This run uses the IHP SG13G2 PDK with a modified .lib file. The gates' delay, capacitance and power values were changed, so the results differ from those of the original IHP SG13G2. The other PDK files (.lef, .gds, wire RC) are unchanged.

[src/rtl/vec_accel_pkg.sv]
// Shared definitions for the vector reduction accelerator: op codes,
// scheduler state encoding and watchdog slack.
package vec_accel_pkg;

    localparam logic [1:0] OP_SUM = 2'b00;
    localparam logic [1:0] OP_OR  = 2'b01;
    localparam logic [1:0] OP_MIN = 2'b10;
    localparam logic [1:0] OP_MAX = 2'b11;

    // Cycles beyond N the ALU is allowed before the watchdog fires
    localparam int unsigned WDOG_SLACK = 8;

    typedef enum logic [1:0] {
        S_IDLE,
        S_ISSUE,
        S_WAIT,
        S_RESP
    } sched_state_t;

endpackage

[src/rtl/reduce_vector_scheduler_rr_arbiter.sv]
// Combinational round-robin pick: first valid request scanning upward
// from ptr with wrap-around, returned one-hot and encoded.
module rr_arbiter #(
    parameter int unsigned REQS = 4,
    localparam int unsigned IDW = $clog2(REQS)
) (
    input  logic [REQS-1:0] req,
    input  logic [IDW-1:0]  ptr,
    output logic [REQS-1:0] gnt_c,
    output logic [IDW-1:0]  gnt_id_c,
    output logic            found_c
);

    int unsigned    idx;
    logic [IDW-1:0] idx_w;

    always_comb begin
        gnt_c    = '0;
        gnt_id_c = '0;
        found_c  = 1'b0;
        idx      = 0;
        idx_w    = '0;
        for (int unsigned i = 0; i < REQS; i++) begin
            idx = 32'(ptr) + i;
            if (idx >= REQS) begin
                idx = idx - REQS;
            end
            idx_w = IDW'(idx);
            if (!found_c && req[idx_w]) begin
                found_c      = 1'b1;
                gnt_c[idx_w] = 1'b1;
                gnt_id_c     = idx_w;
            end
        end
    end

endmodule

[src/rtl/reduce_vector_scheduler.sv]
// Round-robin scheduler sharing one reduce_vector_alu between REQS requesters,
// with a watchdog that turns a hung ALU into an error response.
module reduce_vector_scheduler
    import vec_accel_pkg::*;
#(
    parameter int unsigned BITS = 8,
    parameter int unsigned N    = 64,
    parameter int unsigned REQS = 4,
    localparam int unsigned IDW = $clog2(REQS)
) (
    input  logic              clk,
    input  logic              rst,
    input  logic [REQS-1:0]   req_valid,
    input  logic [2*REQS-1:0] req_op,
    output logic [REQS-1:0]   req_ready,
    output logic              alu_set,
    output logic [1:0]        alu_sel,
    output logic              alu_en,
    output logic [IDW-1:0]    alu_src,
    input  logic [BITS-1:0]   alu_out,
    input  logic              alu_done,
    output logic              resp_valid,
    output logic [IDW-1:0]    resp_id,
    output logic [BITS-1:0]   resp_data,
    output logic              resp_err,
    output logic              busy
);

    localparam int unsigned    WDW        = $clog2(N + WDOG_SLACK + 1);
    localparam logic [WDW-1:0] WDOG_LIMIT = WDW'(N + WDOG_SLACK);

    sched_state_t    state, state_d;
    logic [IDW-1:0]  ptr, ptr_d;
    logic [WDW-1:0]  wdog, wdog_d;

    logic [REQS-1:0] req_ready_d;
    logic            alu_set_d;
    logic [1:0]      alu_sel_d;
    logic            alu_en_d;
    logic [IDW-1:0]  alu_src_d;
    logic            resp_valid_d;
    logic [IDW-1:0]  resp_id_d;
    logic [BITS-1:0] resp_data_d;
    logic            resp_err_d;
    logic            busy_d;

    logic [REQS-1:0] arb_gnt;
    logic [IDW-1:0]  arb_id;
    logic            arb_found;

    rr_arbiter #(.REQS(REQS)) u_arb (
        .req      (req_valid),
        .ptr      (ptr),
        .gnt_c    (arb_gnt),
        .gnt_id_c (arb_id),
        .found_c  (arb_found)
    );

    // Outputs are registered from the next-state decode so each one lines up
    // with the state it belongs to (e.g. alu_set is high exactly in ISSUE).
    always_comb begin
        state_d      = state;
        ptr_d        = ptr;
        wdog_d       = wdog;
        req_ready_d  = '0;
        alu_set_d    = 1'b0;
        alu_en_d     = 1'b0;
        alu_sel_d    = alu_sel;
        alu_src_d    = alu_src;
        resp_valid_d = 1'b0;
        resp_id_d    = resp_id;
        resp_data_d  = resp_data;
        resp_err_d   = resp_err;

        case (state)
            S_IDLE: begin
                if (arb_found) begin
                    state_d     = S_ISSUE;
                    alu_src_d   = arb_id;
                    alu_sel_d   = req_op[{arb_id, 1'b0} +: 2];
                    req_ready_d = arb_gnt;
                    alu_set_d   = 1'b1;
                end
            end
            S_ISSUE: begin
                state_d  = S_WAIT;
                wdog_d   = '0;
                alu_en_d = 1'b1;
            end
            S_WAIT: begin
                // done is only trusted here; the previous op leaves it high until set
                if (alu_done) begin
                    state_d      = S_RESP;
                    resp_data_d  = alu_out;
                    resp_err_d   = 1'b0;
                    resp_valid_d = 1'b1;
                    resp_id_d    = alu_src;
                end else if (wdog == WDOG_LIMIT) begin
                    state_d      = S_RESP;
                    resp_data_d  = '0;
                    resp_err_d   = 1'b1;
                    resp_valid_d = 1'b1;
                    resp_id_d    = alu_src;
                end else begin
                    wdog_d   = wdog + WDW'(1);
                    alu_en_d = 1'b1;
                end
            end
            S_RESP: begin
                state_d = S_IDLE;
                ptr_d   = (alu_src == IDW'(REQS - 1)) ? '0 : alu_src + IDW'(1);
            end
            default: begin
                state_d = S_IDLE;
            end
        endcase

        busy_d = (state_d != S_IDLE);
    end

    always_ff @(posedge clk or posedge rst) begin
        if (rst) begin
            state      <= S_IDLE;
            ptr        <= '0;
            wdog       <= '0;
            req_ready  <= '0;
            alu_set    <= 1'b0;
            alu_sel    <= '0;
            alu_en     <= 1'b0;
            alu_src    <= '0;
            resp_valid <= 1'b0;
            resp_id    <= '0;
            resp_data  <= '0;
            resp_err   <= 1'b0;
            busy       <= 1'b0;
        end else begin
            state      <= state_d;
            ptr        <= ptr_d;
            wdog       <= wdog_d;
            req_ready  <= req_ready_d;
            alu_set    <= alu_set_d;
            alu_sel    <= alu_sel_d;
            alu_en     <= alu_en_d;
            alu_src    <= alu_src_d;
            resp_valid <= resp_valid_d;
            resp_id    <= resp_id_d;
            resp_data  <= resp_data_d;
            resp_err   <= resp_err_d;
            busy       <= busy_d;
        end
    end

endmodule

[config.mk]
export PLATFORM = ihp-sg13g2
export DESIGN_NAME = reduce_vector_scheduler
export DESIGN_NICKNAME = d
export VERILOG_FILES = /design/src/rtl/vec_accel_pkg.sv /design/src/rtl/reduce_vector_scheduler_rr_arbiter.sv /design/src/rtl/reduce_vector_scheduler.sv
export SDC_FILE = /design/constraint.sdc
export NUM_CORES = 1
export LEC_CHECK = 0
export BUFFER_PORTS_ARGS = -buffer_cell sg13g2_buf_2
export CAP_MARGIN = 30
export CORE_MARGIN = 30
export CORE_UTILIZATION = 53
export DETAILED_ROUTE_END_ITERATION = 6
export LIB_FILES = /design/modified/sg13g2_stdcell_typ_1p20V_25C.lib
export PLACE_DENSITY = 0.81
export SETUP_SLACK_MARGIN = 0.02
export SKIP_LAST_GASP = 1
export SLEW_MARGIN = 20
export SYNTH_ARGS = -nofsm -noshare
export SYNTH_HDL_FRONTEND = slang
export SYNTH_SLANG_ARGS = --single-unit
[constraint.sdc]
create_clock -name clk -period 1.69 [get_ports clk]
set_clock_uncertainty 0.05 [all_clocks]
set_input_delay 0.0845 -clock clk [delete_from_list [all_inputs] [get_ports clk]]
set_output_delay 0.0845 -clock clk [all_outputs]
set_load 0.1 [all_outputs]
[ihp-sg13g2_excerpts/config.mk]
# From ihp-sg13g2/config.mk (excerpt)
# The design's config.mk overrides what is set with ?=.
export DONT_USE_CELLS += \
sg13g2_lgcp_1 \
sg13g2_sighold \
sg13g2_slgcp_1 \
sg13g2_dfrbp_2
export IO_PLACER_V ?= Metal2
export IO_PLACER_H ?= Metal3
export MIN_ROUTING_LAYER    ?= Metal2
export MAX_ROUTING_LAYER    ?= Metal5
[ihp-sg13g2_excerpts/tech.lef]
# From ihp-sg13g2/lef/sg13g2_tech.lef (excerpt)
LAYER Metal1
  TYPE ROUTING ;
  DIRECTION HORIZONTAL ;
  PITCH 0.42 ;
  WIDTH 0.16 ;
END Metal1
LAYER Metal2
  TYPE ROUTING ;
  DIRECTION VERTICAL ;
  PITCH 0.48 ;
  WIDTH 0.20 ;
END Metal2
LAYER Metal3
  TYPE ROUTING ;
  DIRECTION HORIZONTAL ;
  PITCH 0.42 ;
  WIDTH 0.20 ;
END Metal3
LAYER Metal4
  TYPE ROUTING ;
  DIRECTION VERTICAL ;
  PITCH 0.48 ;
  WIDTH 0.20 ;
END Metal4
LAYER Metal5
  TYPE ROUTING ;
  DIRECTION HORIZONTAL ;
  PITCH 0.42 ;
  WIDTH 0.20 ;
END Metal5
# From ihp-sg13g2/lef/sg13g2_stdcell.lef (excerpt)
SITE CoreSite
  CLASS CORE ;
  SIZE 0.48 BY 3.78 ;
END CoreSite
[ihp-sg13g2_excerpts/setRC.tcl]
# From ihp-sg13g2/setRC.tcl (excerpt)
# Resistance in kohm and capacitance in pF, per um of wire. Final timing uses extracted values instead.
set_layer_rc -layer Metal2 -resistance 2.53519E-03 -capacitance 1.69121E-04
set_layer_rc -layer Metal3 -resistance 1.54329E-03 -capacitance 1.82832E-04
set_layer_rc -layer Metal4 -resistance 6.31424E-04 -capacitance 1.66454E-04
set_layer_rc -layer Metal5 -resistance 6.84051E-04 -capacitance 8.57431E-05
set_wire_rc -signal -resistance 2.07259E-03 -capacitance 1.73072E-04
set_wire_rc -clock -resistance 2.48603E-03 -capacitance 1.44812E-04
[ihp-sg13g2_excerpts/modified/cells.lib]
/* modified .lib: these are not the original PDK's values */
/* An excerpt, not the whole library; the values are the modified ones that the flow read. It holds,
   for a selection of cell families, the type with the most total area after synthesis of run 1.
   Some cells of the worst setup path after synthesis of run 1 are included. Delay tables are given
   for some arcs of that path, cut to the rows and columns near its slews and loads. Where several
   tables fit an arc's edges, the slowest sets its delay; tables that set no delay on this path are
   left out. The other tables are samples, cut to their first index points. Other cells, attributes
   and tables are omitted. */
/* /design/modified/sg13g2_stdcell_typ_1p20V_25C.lib (modified) */
library (sg13g2_stdcell_typ_1p20V_25C) {
  delay_model : table_lookup;
  capacitive_load_unit (1,pf);
  leakage_power_unit : "1pW";
  time_unit : "1ns";
  voltage_unit : "1V";
  nom_voltage : 1.2;
  power_lut_template (POWER_7x7ds1) {
    variable_1 : input_transition_time;
    variable_2 : total_output_net_capacitance;
  }
  lu_table_template (TIMING_DELAY_7x7ds1) {
    variable_1 : input_net_transition;
    variable_2 : total_output_net_capacitance;
  }
  power_lut_template (passive_POWER_7x1ds1) {
    variable_1 : input_transition_time;
  }
  cell (sg13g2_a21oi_1) {
    area : 9.072;
    pin (Y) {
      direction : "output";
      function : "!((A1*A2)+B1)";
      timing () {
        related_pin : "A1";
        timing_sense : negative_unate;
        timing_type : combinational;
        cell_rise (TIMING_DELAY_7x7ds1) {
          index_1 ("0.0966, 0.174");
          index_2 ("0.001, 0.0234, 0.039");
          values ( \
            "0.0893568, 0.259729, 0.370991", \
            "0.106686, 0.293296, 0.405974" \
          );
        }
      }
    }
    pin (A1) {
      direction : "input";
      capacitance : 0.00325503;
    }
    pin (A2) {
      direction : "input";
      capacitance : 0.00329345;
    }
    pin (B1) {
      direction : "input";
      capacitance : 0.00310855;
    }
  }
  cell (sg13g2_a22oi_1) {
    area : 10.8486;
    cell_leakage_power : 86.0963;
    pin (Y) {
      direction : "output";
      function : "!((A1*A2)+(B1*B2))";
      timing () {
        related_pin : "B1";
        timing_sense : negative_unate;
        timing_type : combinational;
        when : "(A1 * !A2)";
        cell_rise (TIMING_DELAY_7x7ds1) {
          index_1 ("0.0186, 0.0966");
          index_2 ("0.001, 0.0234, 0.039");
          values ( \
            "0.070125, 0.232821, 0.343768", \
            "0.10774, 0.277029, 0.38832" \
          );
        }
      }
    }
    pin (A1) {
      direction : "input";
      capacitance : 0.0033519;
    }
    pin (A2) {
      direction : "input";
      capacitance : 0.00334335;
    }
    pin (B1) {
      direction : "input";
      capacitance : 0.0032809;
    }
    pin (B2) {
      direction : "input";
      capacitance : 0.00325662;
    }
  }
  cell (sg13g2_and3_1) {
    area : 12.7008;
    cell_leakage_power : 136.396;
    pin (X) {
      direction : "output";
      function : "(A*B*C)";
      timing () {
        related_pin : "A";
        timing_sense : positive_unate;
        timing_type : combinational;
        cell_rise (TIMING_DELAY_7x7ds1) {
          index_1 ("0.0186, 0.0966, 0.174");
          index_2 ("0.001, 0.0234");
          values ( \
            "0.0827084, 0.152267", \
            "0.111964, 0.181993", \
            "0.133261, 0.204702" \
          );
        }
      }
    }
    pin (A) {
      direction : "input";
      capacitance : 0.00289072;
    }
    pin (B) {
      direction : "input";
      capacitance : 0.00286643;
    }
    pin (C) {
      direction : "input";
      capacitance : 0.00287563;
    }
  }
  cell (sg13g2_buf_4) {
    area : 14.5152;
    cell_leakage_power : 249.642;
    pin (X) {
      direction : "output";
      function : "A";
      timing () {
        related_pin : "A";
        timing_sense : positive_unate;
        timing_type : combinational;
        cell_rise (TIMING_DELAY_7x7ds1) {
          index_1 ("0.0186, 0.0966");
          index_2 ("0.001, 0.0936, 0.156");
          values ( \
            "0.0878697, 0.181625, 0.236213", \
            "0.139577, 0.234799, 0.289102" \
          );
        }
      }
    }
    pin (A) {
      direction : "input";
      capacitance : 0.00388726;
    }
  }
  cell (sg13g2_dfrbpq_1) {
    area : 48.9888;
    cell_leakage_power : 377.782;
    pin (Q) {
      direction : "output";
      function : "IQ";
      timing () {
        related_pin : "CLK";
        timing_sense : non_unate;
        timing_type : rising_edge;
        cell_fall (TIMING_DELAY_7x7ds1) {
          index_1 ("0.0186, 0.0966");
          index_2 ("0.0234, 0.039");
          values ( \
            "0.238395, 0.277853", \
            "0.281412, 0.321027" \
          );
        }
      }
    }
    pin (CLK) {
      direction : "input";
      capacitance : 0.00271429;
      internal_power () {
        rise_power (passive_POWER_7x1ds1) {
          index_1 ("0.0186, 0.0966");
          values ( \
            "0.0100526, 0.00970106" \
          );
        }
      }
    }
    pin (D) {
      direction : "input";
      capacitance : 0.00139123;
    }
    pin (RESET_B) {
      direction : "input";
      capacitance : 0.00498493;
    }
    ff (IQ,IQN) {
      clear : "RESET_B'";
      clocked_on : "CLK";
      next_state : "D";
    }
  }
  cell (sg13g2_inv_1) {
    area : 5.4432;
    cell_leakage_power : 40.9521;
    pin (Y) {
      direction : "output";
      function : "!(A)";
      timing () {
        related_pin : "A";
        timing_sense : negative_unate;
        timing_type : combinational;
        cell_rise (TIMING_DELAY_7x7ds1) {
          index_1 ("0.0186, 0.0966, 0.174");
          index_2 ("0.001, 0.0234");
          values ( \
            "0.0217986, 0.0899907", \
            "0.0422234, 0.135022", \
            "0.0524269, 0.170692" \
          );
        }
      }
      internal_power () {
        related_pin : "A";
        rise_power (POWER_7x7ds1) {
          index_1 ("0.0186, 0.0966");
          index_2 ("0.001, 0.0234, 0.039");
          values ( \
            "0.000971757, 0.00124962, 0.0012458", \
            "0.000971469, 0.00109494, 0.00114401" \
          );
        }
      }
    }
    pin (A) {
      direction : "input";
      capacitance : 0.00412913;
    }
  }
  cell (sg13g2_mux2_1) {
    area : 18.144;
    cell_leakage_power : 270.973;
    pin (X) {
      direction : "output";
      function : "(!S*A0)+(S*A1)";
    }
    pin (A0) {
      direction : "input";
      capacitance : 0.00280836;
    }
    pin (A1) {
      direction : "input";
      capacitance : 0.00291346;
    }
    pin (S) {
      direction : "input";
      capacitance : 0.00510081;
    }
  }
  cell (sg13g2_mux4_1) {
    area : 38.1024;
    pin (X) {
      direction : "output";
      function : "(A0*(!S0*!S1))+(A1*(S0*!S1))+(A2*(!S0*S1))+(A3*(S0*S1))";
      timing () {
        related_pin : "S0";
        timing_sense : negative_unate;
        timing_type : combinational;
        when : "(A2 * !A3 * S1)";
        cell_fall (TIMING_DELAY_7x7ds1) {
          index_1 ("0.174, 0.3294");
          index_2 ("0.001, 0.0234");
          values ( \
            "0.257088, 0.336996", \
            "0.29388, 0.373598" \
          );
        }
      }
    }
    pin (A0) {
      direction : "input";
      capacitance : 0.00281022;
    }
    pin (A1) {
      direction : "input";
      capacitance : 0.00278734;
    }
    pin (A2) {
      direction : "input";
      capacitance : 0.00280886;
    }
    pin (A3) {
      direction : "input";
      capacitance : 0.00287124;
    }
    pin (S0) {
      direction : "input";
      capacitance : 0.00833127;
    }
    pin (S1) {
      direction : "input";
      capacitance : 0.00506823;
    }
  }
  cell (sg13g2_nand2b_1) {
    area : 9.072;
    cell_leakage_power : 65.5952;
    pin (Y) {
      direction : "output";
      function : "!(!A_N*B)";
      timing () {
        related_pin : "A_N";
        timing_sense : positive_unate;
        timing_type : combinational;
        cell_rise (TIMING_DELAY_7x7ds1) {
          index_1 ("0.0186, 0.0966");
          index_2 ("0.001, 0.0234, 0.039");
          values ( \
            "0.051569, 0.116387, 0.159473", \
            "0.0845867, 0.14997, 0.193241" \
          );
        }
      }
    }
    pin (A_N) {
      direction : "input";
      capacitance : 0.00224218;
    }
    pin (B) {
      direction : "input";
      capacitance : 0.00302537;
    }
  }
  cell (sg13g2_nor2_1) {
    area : 7.2576;
    cell_leakage_power : 48.9249;
    pin (Y) {
      direction : "output";
      function : "!(A+B)";
      timing () {
        related_pin : "A";
        timing_sense : negative_unate;
        timing_type : combinational;
        cell_rise (TIMING_DELAY_7x7ds1) {
          index_1 ("0.0186, 0.0966");
          index_2 ("0.001, 0.0234, 0.039");
          values ( \
            "0.0503375, 0.2075, 0.315235", \
            "0.0787327, 0.244848, 0.352945" \
          );
        }
      }
    }
    pin (A) {
      direction : "input";
      capacitance : 0.00386166;
    }
    pin (B) {
      direction : "input";
      capacitance : 0.00370721;
    }
  }
  cell (sg13g2_o21ai_1) {
    area : 9.072;
    cell_leakage_power : 70.9184;
    pin (Y) {
      direction : "output";
      function : "!((A1+A2)*B1)";
      timing () {
        related_pin : "A2";
        timing_sense : negative_unate;
        timing_type : combinational;
        cell_fall (TIMING_DELAY_7x7ds1) {
          index_1 ("0.0186, 0.0966");
          index_2 ("0.001, 0.0234");
          values ( \
            "0.0412885, 0.140357", \
            "0.0656939, 0.177178" \
          );
        }
      }
      internal_power () {
        related_pin : "B1";
        rise_power (POWER_7x7ds1) {
          index_1 ("0.0186, 0.0966, 0.174");
          index_2 ("0.001, 0.0234, 0.039");
          values ( \
            "0.00141543, 0.00184466, 0.00183829", \
            "0.00128725, 0.0016474, 0.00167997", \
            "0.00141118, 0.0015265, 0.00164046" \
          );
        }
      }
    }
    pin (A1) {
      direction : "input";
      capacitance : 0.00360756;
    }
    pin (A2) {
      direction : "input";
      capacitance : 0.00357444;
    }
    pin (B1) {
      direction : "input";
      capacitance : 0.0034343;
    }
  }
  cell (sg13g2_or3_1) {
    area : 12.7008;
    cell_leakage_power : 124.361;
    pin (X) {
      direction : "output";
      function : "(A+B+C)";
      timing () {
        related_pin : "A";
        timing_sense : positive_unate;
        timing_type : combinational;
        cell_rise (TIMING_DELAY_7x7ds1) {
          index_1 ("0.0186, 0.0966");
          index_2 ("0.001, 0.0234, 0.039");
          values ( \
            "0.0587463, 0.120299, 0.160075", \
            "0.0959522, 0.157864, 0.197604" \
          );
        }
      }
    }
    pin (A) {
      direction : "input";
      capacitance : 0.0035541;
    }
    pin (B) {
      direction : "input";
      capacitance : 0.00346285;
    }
    pin (C) {
      direction : "input";
      capacitance : 0.00329222;
    }
  }
  cell (sg13g2_xor2_1) {
    area : 14.5152;
    cell_leakage_power : 103.498;
    pin (X) {
      direction : "output";
      function : "(A^B)";
      timing () {
        related_pin : "A";
        timing_sense : non_unate;
        timing_type : combinational;
        cell_rise (TIMING_DELAY_7x7ds1) {
          index_1 ("0.0186, 0.0966");
          index_2 ("0.001, 0.0234");
          values ( \
            "0.0528536, 0.1716", \
            "0.0786056, 0.20139" \
          );
        }
      }
    }
    pin (A) {
      direction : "input";
      capacitance : 0.00712413;
    }
    pin (B) {
      direction : "input";
      capacitance : 0.00636816;
    }
  }
}
(results with the modified .lib)
# Use of the excerpt's cells after synthesis of run 1
# synth_cell_usage
cell,count,area_um2
dfrbpq_1,34,1665.6
o21ai_1,17,154.2
inv_1,22,119.8
nand2b_1,12,108.9
a22oi_1,10,108.5
a21oi_1,10,90.7
mux2_1,5,90.7
mux4_1,2,76.2
nor2_1,9,65.3
buf_4,2,29.0
and3_1,2,25.4
or3_1,2,25.4
xor2_1,1,14.5
types not in the excerpt (13),40,384.7
total,168,2958.9

# Worst setup path after synthesis of run 1, arc by arc
# No wires, ideal clock.
# synth_path_start
kind,reg2reg
launch_clk_at_ns,0.0000
# synth_arcs
cell,pins,edge_in_out,input_slew_ns,output_load_pF,arc_delay_ns
dfrbpq_1,CLK to Q,rise to fall,0.0000,0.0267,0.2365
a21oi_1,A1 to Y,fall to rise,0.1010,0.0038,0.1116
o21ai_1,A2 to Y,rise to fall,0.0714,0.0031,0.0680
a22oi_1,B1 to Y,fall to rise,0.0460,0.0228,0.2440
mux4_1,S0 to X,rise to fall,0.2794,0.0029,0.2887
mux2_1,A1 to X,fall to fall,0.0423,0.0014,0.1069
# synth_path_end
t_arrival_ns,1.0558
required_ns,1.4958
path_slack_ns,0.4400

(results with the modified .lib)
==> metrics.md, run 1 <==
| Metric | Value |
|---|---|
| Critical Path Start Type | `input port` |
| WL final | `6720 µm` |
| Synth-to-Final Area Change | `25.4%` |
| Final setup fails | `0` |
| Internal cell power | `roughly 1.8 mW` |
| Starting Density | `55.4%` |
| Initial antenna violation count | `0` |
| Most common cell in the synthesized netlist | `dfrbpq_1` |
| Max-fanout violation count | `0` |
| Syn Inst Count | `about 170` |
| Clock transition at path regs | `0.05 ns` |
| Ant diodes | `0` |
| Synth Register Bits | `34` |
| Fillcell total | `about 250` |
| Unrepaired setup endpoints after global routing | `no` |
| Fin Hold WS | `roughly 0.012 ns` |
| Status | `finished clean` |
| Main synth FF type | `dfrbpq_1` |
| Logic pwr share | `between 40 and 50%` |
| Slew @ Worst Pin | `0.346 ns` |
| Hold WC Path Type | `in2reg` |
| Root Driver | `buf_4` |
| Final slew viol count | `0` |
| Setup_tns | `0 ns` |
| Pre-CTS setup slack | `between 0.2 and 0.3 ns` |
| Drt drc | `0` |
| Vias | `1,476` |
| N_taps | `0` |
| Top-area cell type share of the netlist area | `a little under three fifths` |
| Crit path kind | `in2reg` |
| Routed Metal3 length | `roughly 2600 µm` |
| MaxCap Viol Count | `0` |
| Finished Layout Cells | `243` |
| Grt total ovfl | `0` |
| Post-DP HPWL | `around 5200 µm` |
| DR iter-0 viols | `between 150 and 200` |
| Core area | `5340 µm²` |
| Share of layout cells above drive strength 1 | `a little over a quarter` |
| Ranking of synthesized cells by area | `dfrbpq_1 (56%), o21ai_1 (5.2%), inv_1 (4.0%)` |
| Post-CTS setup buffers | `0` |
| Simple-gate share of the synthesized area | `~17%` |
| Metal2 wire length | `between 3000 and 4000 µm` |
| Design area | `between 3000 and 4000 µm²` |
| Horiz. Die Dim | `between 100 and 150 µm` |
| WL Metal4 | `185 µm` |
| CP endpoint kind | `flop` |
| Data arrival, critical path | `1.62 ns` |
| Yosys warns | `1` |
| Total power | `approximately 3.3 mW` |
| PortBufs | `45` |
| Post-synth top cells | `dfrbpq_1 (34), inv_1 (22), o21ai_1 (17)` |
| CTS Buffer Depth | `2` |
| Switching share of power | `between 40% and 50%` |
| LEAKAGE | `~90 nW` |
| Mux contribution to synthesized area | `roughly 5.6%` |
| H-tree levels | `3` |
| Pwr dens | `roughly 900 nW/µm²` |
| Net count, final | `approximately 260` |
| Main combinational cell family by area after synthesis | `simple AND/OR/NAND/NOR gates` |
| Largest net degree at the start of global routing | `9` |
| Synth area leader | `dfrbpq_1` |
| Vias per inst | `6.07` |
| Hold Violations, Final | `0` |
| Global-route wire length before repair | `9780 µm` |
| Clock Latency Late Sink | `roughly 0.28 ns` |
| Synthesized net count | `between 150 and 200` |
| Post-route worst setup slack | `around 0.17 ns` |
| Sequential-to-total area share from yosys stat | `about 56%` |
| Total Routing Usage GR | `slightly below 5%` |
| Crit path time final | `approximately 1.5 ns` |
| Complex-gate fraction of the synthesized area | `between 10% and 20%` |
| Sequential Power Share | `between 40 and 50%` |
| Placed Cells | `around 220` |
| Net Sw Power | `1.52 mW` |
| Yosys cell types | `26` |
| CTS buffer count | `9` |
| Max-slew headroom | `about 86%` |
| Number of clock sinks | `34` |
| Vias in the first global route | `approximately 1,400` |
| I/O pins | `46` |
| XOR/XNOR Fraction of Synth Area | `0.491%` |
| CTS tree | `done` |
| Fin util | `between 60% and 70%` |
| CP max FO | `8` |
| Final period util | `90.2%` |
| WP data required | `roughly 1.8 ns` |
| Peak supply drop | `around 0.014 V` |
| Max layer used | `Metal4` |
| GPL Wtd Cong | `0.524` |
| Final antenna-violating net count | `0` |
| DR WL/cell | `approximately 28 µm` |
| Synth Area per Inst | `about 18 µm²` |
| Pre-antenna DRT Iters | `4` |
| Clock power share | `10.5%` |
| Core Rows | `19` |
| Die H | `135 µm` |
| Die area | `18,200 µm²` |
| Area after DPL | `around 3400 µm²` |
| Max Clock Freq | `656 MHz` |
| Post-Synthesis Cell Area | `2960 µm²` |
==> placed cells by master, fill, tap and decap left out, drive strengths merged <==
cell,n
buf,73
dfrbpq,34
inv,23
o21ai,17
nand2b,12
nand2,10
a21oi,10
a22oi,10
nor2,10
dlygate4sd3,7
nor3,6
nor4,6
a21o,5
mux2,5
nand3,4
and2,2
or3,2
mux4,2
and3,2
or2,1
nand3b,1
xor2,1
==> repair_timing <==
| action | CTS | global route |
|---|---|---|
| resized for setup | 0 | 0 |
| hold endpoints to repair | 6 | 1 |
| hold buffers | 6 | 1 |
==> final cells by class <==
class | count | area (µm²) | area share (%)
Multi-Input combinational cell | 106 | 1110 | 30.0
Sequential cell | 34 | 1670 | 44.9
Clock buffer | 15 | 185 | 4.99
Timing Repair Buffer | 65 | 621 | 16.7
Inverter | 23 | 127 | 3.42
==> power groups by stage <==
stage          clock network [mW]  registers, mW  logic, mW
2_1_floorplan                   0           2.24      0.425
3_3_place_gp                    0           1.51       1.43
3_5_place_dp                    0           1.52       1.46
4_1_cts                     0.362           1.51       1.47
5_1_grt                     0.388           1.53       1.55
6_report                    0.350           1.51       1.47
==> sequential cells by signal, summed over array words and instances (netlist names), 2 cells and up <==
signal and count:
alu_src 2, ptr 2, state 2, resp_data 8, wdog 7, resp_id 2
req_ready 4, alu_sel 2
==> critical path, cell delays in order <==
cell	delay, ns
dlygate4sd3_1	0.45
buf_2	0.15
a21oi_1	0.12
o21ai_1	0.09
a22oi_1	0.31
mux4_1	0.31
mux2_1	0.11
==> logic make-up (layout without fill, tap and decap cells) <==
kind of cell           Yosys count  count (layout)
buffers and inverters           28             103
flip-flops                      34              34
AO/OA/AOI/OAI                   42              42
multiplexers                     7               7
AND/OR/NAND/NOR                 56              56
XOR/XNOR                         1               1
==> worst paths after layout <==
check	from	end	slack, ns	cells after the start
min in group asynchronous	rst	resp_data[3]$_DFFE_PP0P_	0.17	2
max in group asynchronous	rst	wdog[1]$_DFFE_PP0P_	1.01	3
worst min register to register	resp_id[1]$_DFFE_PP0P_	resp_id[1]$_DFFE_PP0P_	0.31	1
worst max register to register	wdog[0]$_DFFE_PP0P_	resp_data[5]$_DFFE_PP0P_	0.18	6
worst max-delay path	req_valid[0]	alu_sel[0]$_DFFE_PP0P_	0.17	7
worst min-delay path	alu_out[4]	resp_data[4]$_DFFE_PP0P_	0.01	3
==> per-layer routing <==
layer,GRT usage [%],vias up
Metal4,0,0
Metal2,13.2,679
Metal1,-,755
Metal5,0,-
Metal3,7.24,42
No activity file was read; power rests on OpenSTA's default activity.
==> inputs of run 2 (changes only) <==
--- a/config.mk
+++ b/config.mk
@@ -5,10 +5,11 @@
 export SDC_FILE = /design/constraint.sdc
 export NUM_CORES = 1
 export LEC_CHECK = 0
+export ABC_AREA = 1
 export BUFFER_PORTS_ARGS = -buffer_cell sg13g2_buf_2
 export CAP_MARGIN = 30
 export CORE_MARGIN = 30
-export CORE_UTILIZATION = 53
+export CORE_UTILIZATION = 54
 export DETAILED_ROUTE_END_ITERATION = 6
 export LIB_FILES = /design/modified/sg13g2_stdcell_typ_1p20V_25C.lib
 export PLACE_DENSITY = 0.81
(results with the modified .lib)
==> metrics.md, run 2 <==
| Metric | Value |
|---|---|
| Status | `finished clean` |
| Final antenna-violating net count | `0 (unchanged)` |
| Horiz. Die Dim | `137 µm (+1.8%)` |
| Slew @ Worst Pin | `0.281 ns (-0.0657 ns)` |
| Largest net degree at the start of global routing | `9 (unchanged)` |
| Synthesized net count | `250 (+31%)` |
| Worst path max stage delay | `0.34 ns (-0.11 ns)` |
| CP Cell Sequence | `inv_1 > nand2_1 > nand2_2 > inv_1 > nand2_1 > nand2_1 > nand2_1 > buf_2 > buf_4 > nand2_1 > nand3_1 > inv_1` |
| CP max FO | `7 (-1)` |
| PortBufs | `45 (unchanged)` |
| Total Routing Usage GR | `4.64% (-0.29 points)` |
| Logic pwr share | `50.8% (+6.6 points)` |
| CP endpoint kind | `flop` |
| Grt total ovfl | `0 (unchanged)` |
| Vias in the first global route | `1,628 (+13%)` |
| Max-fanout violation count | `0 (unchanged)` |
| Clock power share | `9.2% (-1.3 points)` |
| Share of layout cells above drive strength 1 | `26.6% (-0.15 points)` |
| Ant diodes | `0 (unchanged)` |
| Ranking of synthesized cells by area | `dfrbpq_1 (52%), nand2_1 (16%), inv_1 (6.3%)` |
| Final setup fails | `0 (unchanged)` |
| DR WL/cell | `20.4 µm (-26%)` |
| Simple-gate share of the synthesized area | `30.0% (+13 points)` |
| XOR/XNOR Fraction of Synth Area | `1.35% (+0.86 points)` |
| Synth Area per Inst | `14.2 µm² (-20%)` |
| H-tree levels | `3 (unchanged)` |
| Synth Register Bits | `34 (unchanged)` |
| Top Registers | `resp_data (8), wdog (7), req_ready (4)` |
| WP data required | `1.79 ns (about the same)` |
| Syn Inst Count | `227 (+35%)` |
| Most common cell in the synthesized netlist | `nand2_1` |
| Post-DP HPWL | `4930 µm (-5.4%)` |
| Clock Latency Late Sink | `0.28 ns (about the same)` |
| Core Rows | `20 (+1)` |
| CTS Buffer Depth | `2 (unchanged)` |
| Final slew viol count | `0 (unchanged)` |
| Drt drc | `0 (unchanged)` |
| Crit path time final | `1.52 ns (-0.00634 ns)` |
| Die area | `18,800 µm² (+3.7%)` |
| GPL Wtd Cong | `0.514 (-1.9%)` |
| Commonest non-fill, non-tap cell in the layout | `nand2_1` |
| Net count, final | `331 (+26%)` |
| I/O pins | `46 (unchanged)` |
| CTS tree | `done` |
| Main combinational cell family by area after synthesis | `simple AND/OR/NAND/NOR gates` |
| N_taps | `0 (unchanged)` |
| Global-route wire length before repair | `10,100 µm (+3.2%)` |
| WL final | `6370 µm (-5.3%)` |
| DR iter-0 viols | `82 (-48%)` |
| Vias | `1,617 (+9.6%)` |
| CTS buffer count | `9 (unchanged)` |
| Crit-path most repeated cell | `nand2_1` |
| Hold WC Path Type | `in2reg` |
| Number of clock sinks | `34 (unchanged)` |
| Post-synth top cells | `nand2_1 (70), inv_1 (37), dfrbpq_1 (34)` |
| Clock transition at path regs | `0.05 ns (about the same)` |
| Max Clock Freq | `659 MHz (+0.42%)` |
| Mux contribution to synthesized area | `0% (-5.6 points)` |
| Main synth FF type | `dfrbpq_1` |
| Yosys warns | `1 (unchanged)` |
| LEAKAGE | `89.9 nW (+1.5%)` |
| Root Driver | `buf_4` |
| Die H | `137 µm (+1.8%)` |
| Max reg flops | `8 (unchanged)` |
| Placed Cells | `282 (+28%)` |
| Largest Register | `resp_data` |
| Setup_tns | `0 ns (unchanged)` |
| Post-Synthesis Cell Area | `3220 µm² (+8.8%)` |
| Pwr dens | `936 nW/µm² (+4.2%)` |
| Hold Violations, Final | `0 (unchanged)` |
| Data arrival, critical path | `1.62 ns (about the same)` |
| MaxCap Viol Count | `0 (unchanged)` |
| Switching share of power | `49.4% (+3.9 points)` |
| Net Sw Power | `1.88 mW (+24%)` |
| Synth-to-Final Area Change | `26.5%` |
| Final period util | `89.8% (-0.37 points)` |
| Most frequent cells in the layout | `nand2_1 (67), buf_2 (56), inv_1 (37)` |
| Crit-path slowest cell | `dfrbpq_1` |
| Yosys cell types | `23 (-12%)` |
| Synth area leader | `dfrbpq_1` |
| Crit path kind | `reg2reg` |
| Unrepaired setup endpoints after global routing | `no` |
| Initial antenna violation count | `0 (unchanged)` |
| Sequential Power Share | `40.0% (-5.3 points)` |
| Starting Density | `55.4% (+0.056 points)` |
| Peak supply drop | `0.0177 V (+26%)` |
| Core area | `5810 µm² (+8.7%)` |
| Critical Path Start Type | `flop` |
| Finished Layout Cells | `312 (+28%)` |
| Complex-gate fraction of the synthesized area | `7.89% (-6.2 points)` |
| Sequential-to-total area share from yosys stat | `51.7% (-4.5 points)` |
| Internal cell power | `1.93 mW (+6.1%)` |
| Vias per inst | `5.18 (-15%)` |
| Pre-antenna DRT Iters | `4 (unchanged)` |
| Top-area cell type share of the netlist area | `51.7% (-4.5 points)` |
| Max-slew headroom | `88.8% (+2.6 points)` |
[run 2: cell count changes after synthesis, sizes merged, moves of 4 or more]
cell	delta
a21o	-4
a21oi	-7
a22oi	-7
inv	+17
mux2	-5
nand2	+67
nand3	+11
nor3	-6
nor4	-6
[run 2: logic make-up after synthesis]
kind of cell / Yosys count
flops: 34
xor+xnor: 3
buf+inv: 43
compound gates: 27
simple gates: 120
[run 2: what timing repair did]
| action | CTS | global route |
|---|---|---|
| hold endpoints to repair | 9 | 0 |
| endpoints found under the setup margin | 0 | 9 |
| hold buffers | 9 | 0 |
| setup buffers | 0 | 6 |
| gates resized for setup | 0 | 8 |
[run 2: final timing paths]
kind | from | to | slack [ns] | cells past startpoint
worst max-delay path | ptr[1]$_DFFE_PP0P_ | req_ready[3]$_DFF_PP0_ | 0.17 | 12
min in group asynchronous | rst | resp_data[5]$_DFFE_PP0P_ | 0.12 | 2
max in group asynchronous | rst | resp_data[4]$_DFFE_PP0P_ | 1.10 | 3
worst min-delay path | req_op[5] | alu_sel[1]$_DFFE_PP0P_ | 0.04 | 4
worst max register to register | ptr[1]$_DFFE_PP0P_ | req_ready[3]$_DFF_PP0_ | 0.17 | 12
worst min register to register | resp_data[2]$_DFFE_PP0P_ | resp_data[2]$_DFFE_PP0P_ | 0.28 | 2
[run 2: critical path, delay by kind of cell (launching register included)]
kind	cells	cell delay (ns)
DFF	1	0.34
buffers and inverters	5	0.51
and+or+nand+nor	7	0.50
[run 2: cell type report]
type / instances / area (µm²)
fill: 295 / 1730
clock buffer: 15 / 185
timing repair buffer: 73 / 709
sequential: 34 / 1670
multi-input combinational: 150 / 1280
inverter: 40 / 227
[run 2: power by group through the flow]
| stage | Combinational (mW) | Sequential, mW | Clock, mW |
|---|---|---|---|
| after floorplan | 0.721 | 2.31 | 0 |
| after CTS | 1.87 | 1.52 | 0.360 |
| after detailed placement | 1.86 | 1.54 | 0 |
| final | 1.94 | 1.52 | 0.350 |
| after global routing | 2.12 | 1.55 | 0.393 |
| after global placement | 1.83 | 1.53 | 0 |
[run 2: metal layers]
layer   global-route usage [%]  up-vias  routed length, µm
Metal1                       -      898                  -
Metal2                    12.1      701               3610
Metal3                    7.07       18               2700
Metal4                       0        0                 52
Metal5                       0        -                  0
[run 2: stage by stage]
stage               hold WS [ns]  cell area (µm²)  utilization (%)  power [mW]  setup slack [ns]
finish                    0.0382             4070             70.1        3.81             0.172
global route              0.0374             4070             70.1        4.05           0.00808
CTS                       0.0249             4000             68.8        3.76            0.0490
detailed placement         0.232             3660             63.1        3.39            0.0750
global placement           0.238             3660             63.1        3.37            0.0995
floorplan                  0.125             3220                -        3.03             0.223
==> inputs of run 3 (changes only) <==
--- a/config.mk
+++ b/config.mk
@@ -9,10 +9,9 @@
 export BUFFER_PORTS_ARGS = -buffer_cell sg13g2_buf_2
 export CAP_MARGIN = 30
 export CORE_MARGIN = 30
-export CORE_UTILIZATION = 54
+export CORE_UTILIZATION = 29
 export DETAILED_ROUTE_END_ITERATION = 6
 export LIB_FILES = /design/modified/sg13g2_stdcell_typ_1p20V_25C.lib
-export PLACE_DENSITY = 0.81
 export SETUP_SLACK_MARGIN = 0.02
 export SKIP_LAST_GASP = 1
 export SLEW_MARGIN = 20
(results with the modified .lib)
==> metrics.md, run 3 (synthesis results as in run 2) <==
| Metric | Value |
|---|---|
| Status | `finished clean` |
| Post-DP HPWL | `5350 µm (+8.5%)` |
| Most frequent cells in the layout | `nand2_1 (69), buf_2 (54), inv_1 (37)` |
| Fillcell total | `711 (+140%)` |
| Core Rows | `27 (+35%)` |
| Clock Latency Late Sink | `0.29 ns (about the same)` |
| Clock transition at path regs | `0.05 ns (about the same)` |
| Horiz. Die Dim | `165 µm (+21%)` |
| Root Driver | `buf_4` |
| Largest Register | `resp_data` |
| WL final | `6580 µm (+3.3%)` |
| CTS tree | `done` |
| Max-slew headroom | `88.8% (about the same)` |
| Hold WC Path Type | `in2reg` |
| Synth-to-Final Area Change | `26.8%` |
| Max reg flops | `8 (unchanged)` |
| Setup_tns | `0 ns (unchanged)` |
| Net Sw Power | `1.88 mW (-0.38%)` |
| Top Registers | `resp_data (8), wdog (7), req_ready (4)` |
| Switching share of power | `49.5% (+0.10 points)` |
| WP data required | `1.80 ns (about the same)` |
| GPL Wtd Cong | `0.500 (-2.8%)` |
| Clock power share | `9.4% (+0.2 points)` |
| MaxCap Viol Count | `0 (unchanged)` |
| Die H | `165 µm (+21%)` |
| Drt drc | `0 (unchanged)` |
| Commonest non-fill, non-tap cell in the layout | `nand2_1` |
| Final slew viol count | `0 (unchanged)` |
| Grt total ovfl | `0 (unchanged)` |
| Fin util | `38.2% (-32 points)` |
| Vias | `1,607 (-0.62%)` |
| Data arrival, critical path | `1.64 ns (+0.02 ns)` |
| Reg-to-reg startpoint | `ptr[0]$_DFFE_PP0P_` |
| Global-route wire length before repair | `10,500 µm (+3.8%)` |
| Hold Path Origin | `req_op[7]` |
| Die area | `27,300 µm² (+45%)` |
| Slew @ Worst Pin | `0.281 ns (+0.000761 ns)` |
| CTS buffer count | `9 (unchanged)` |
| Hold Path End | `alu_sel[1]$_DFFE_PP0P_` |
| CTS Buffer Depth | `2 (unchanged)` |
| H-tree levels | `3 (unchanged)` |
| Number of clock sinks | `34 (unchanged)` |
| DR WL/cell | `20.8 µm (+2.0%)` |
| N_taps | `0 (unchanged)` |
| Sequential Power Share | `40.4% (+0.4 points)` |
| Pre-antenna DRT Iters | `3 (-1)` |
| Final period util | `90.6% (+0.74 points)` |
| Pwr dens | `928 nW/µm² (-0.81%)` |
| Crit path kind | `reg2reg` |
| Final antenna-violating net count | `0 (unchanged)` |
| Unrepaired setup endpoints after global routing | `no` |
| I/O pins | `46 (unchanged)` |
| Max Clock Freq | `653 MHz (-0.82%)` |
| Internal cell power | `1.91 mW (-0.80%)` |
| Hold-critical path depth | `4 (unchanged)` |
| DR iter-0 viols | `64 (-22%)` |
| Worst reg2reg setup slack | `0.16 ns (about the same)` |
| Net count, final | `335 (+1.2%)` |
| PortBufs | `45 (unchanged)` |
| Crit path time final | `1.53 ns (+0.0125 ns)` |
| R2r endpoint | `alu_sel[1]$_DFFE_PP0P_` |
| LEAKAGE | `295 nW (+230%)` |
| Vias in the first global route | `1,698 (+4.3%)` |
| Total Routing Usage GR | `3.55% (-1.1 points)` |
| Logic pwr share | `50.2% (-0.6 points)` |
| Max-fanout violation count | `0 (unchanged)` |
| Final setup fails | `0 (unchanged)` |
| Peak supply drop | `0.00993 V (-44%)` |
| CP max FO | `7 (unchanged)` |
| Share of layout cells above drive strength 1 | `24.7% (-1.9 points)` |
| Starting Density | `30.1% (-25 points)` |
| Vias per inst | `5.09 (-1.9%)` |
| Largest net degree at the start of global routing | `9 (unchanged)` |
| Worst R2R Path Depth | `11 (-1)` |
| CP endpoint kind | `flop` |
| Critical Path Start Type | `flop` |
| Core area | `10,700 µm² (+84%)` |
| Total power | `3.79 mW (-0.58%)` |
| Hold Violations, Final | `0 (unchanged)` |
| Initial antenna violation count | `0 (unchanged)` |
| Ant diodes | `0 (unchanged)` |
## run 3: changes by cell type in the layout (fill, tap and decap cells not counted)
| cell | before | now |
|---|---|---|
| dfrbpq_1 | 33 | 32 |
| buf_1 | 13 | 20 |
| dfrbpq_2 | 1 | 2 |
| buf_2 | 56 | 54 |
| buf_4 | 10 | 9 |
| nand2_2 | 10 | 8 |
| nor2_2 | 3 | 2 |
| nor2_1 | 10 | 11 |
| nand2_1 | 67 | 69 |
## run 3: worst max-delay path by stage
stage / start / endpoint / slack [ns] / cells after the start
after floorplan: ptr[0]$_DFFE_PP0P_ / alu_sel[1]$_DFFE_PP0P_ / 0.22 / 11
after global placement: ptr[0]$_DFFE_PP0P_ / alu_sel[1]$_DFFE_PP0P_ / 0.12 / 12
after detailed placement: ptr[0]$_DFFE_PP0P_ / alu_sel[0]$_DFFE_PP0P_ / 0.08 / 14
after CTS: ptr[0]$_DFFE_PP0P_ / alu_sel[1]$_DFFE_PP0P_ / 0.05 / 13
after global routing: ptr[0]$_DFFE_PP0P_ / alu_sel[1]$_DFFE_PP0P_ / 0.02 / 14
final: ptr[0]$_DFFE_PP0P_ / alu_sel[1]$_DFFE_PP0P_ / 0.16 / 11
## run 3: timing repair
item                                    CTS  global route
gates resized for setup                   0             6
endpoints found under the setup margin    0             5
setup buffers                             0             4
hold endpoints to repair                  9             0
hold buffers                              9             0
## run 3: layout make-up
type	count	area (µm²)	share of cell area (%)
multi-input combinational	150	1270	31.2
inverter	40	227	5.56
clock buffer	15	185	4.54
timing repair buffer	77	728	17.8
sequential	34	1670	40.9
## run 3: per-layer routing
| metal | global-route usage (%) | wire length, µm |
|---|---|---|
| Metal2 | 8.90 | 3620 |
| Metal5 | 0 | 0 |
| Metal3 | 5.63 | 2870 |
| Metal4 | 0.0505 | 88 |
## run 3: worst max-delay path, cell delays in order (launching register included)
cell,delay [ns]
dfrbpq_2,0.29
buf_2,0.15
xor2_1,0.09
nand2_2,0.06
nand2_2,0.06
inv_2,0.06
nand2_2,0.06
o21ai_1,0.22
buf_2,0.19
nor2_1,0.06
nand3_1,0.04
nand3_1,0.07
## run 3: through the flow
stage | hold slack (ns) | instance area, µm² | instances | worst slack [ns]
after global routing | 0.0322 | 4080 | 316 | 0.0202
after CTS | 0.0319 | 4040 | 312 | 0.0538
after floorplan | 0.125 | 3220 | 227 | 0.223
after detailed placement | 0.237 | 3710 | 288 | 0.0838
after global placement | 0.233 | 3710 | 288 | 0.120
final | 0.0415 | 4080 | 316 | 0.159
## run 3: power groups by stage
stage,combinational [mW],sequential (mW),clock [mW]
6_report,1.90,1.53,0.355
5_1_grt,2.10,1.55,0.397
2_1_floorplan,0.721,2.31,0
4_1_cts,1.89,1.53,0.365
3_3_place_gp,1.86,1.54,0
3_5_place_dp,1.88,1.54,0
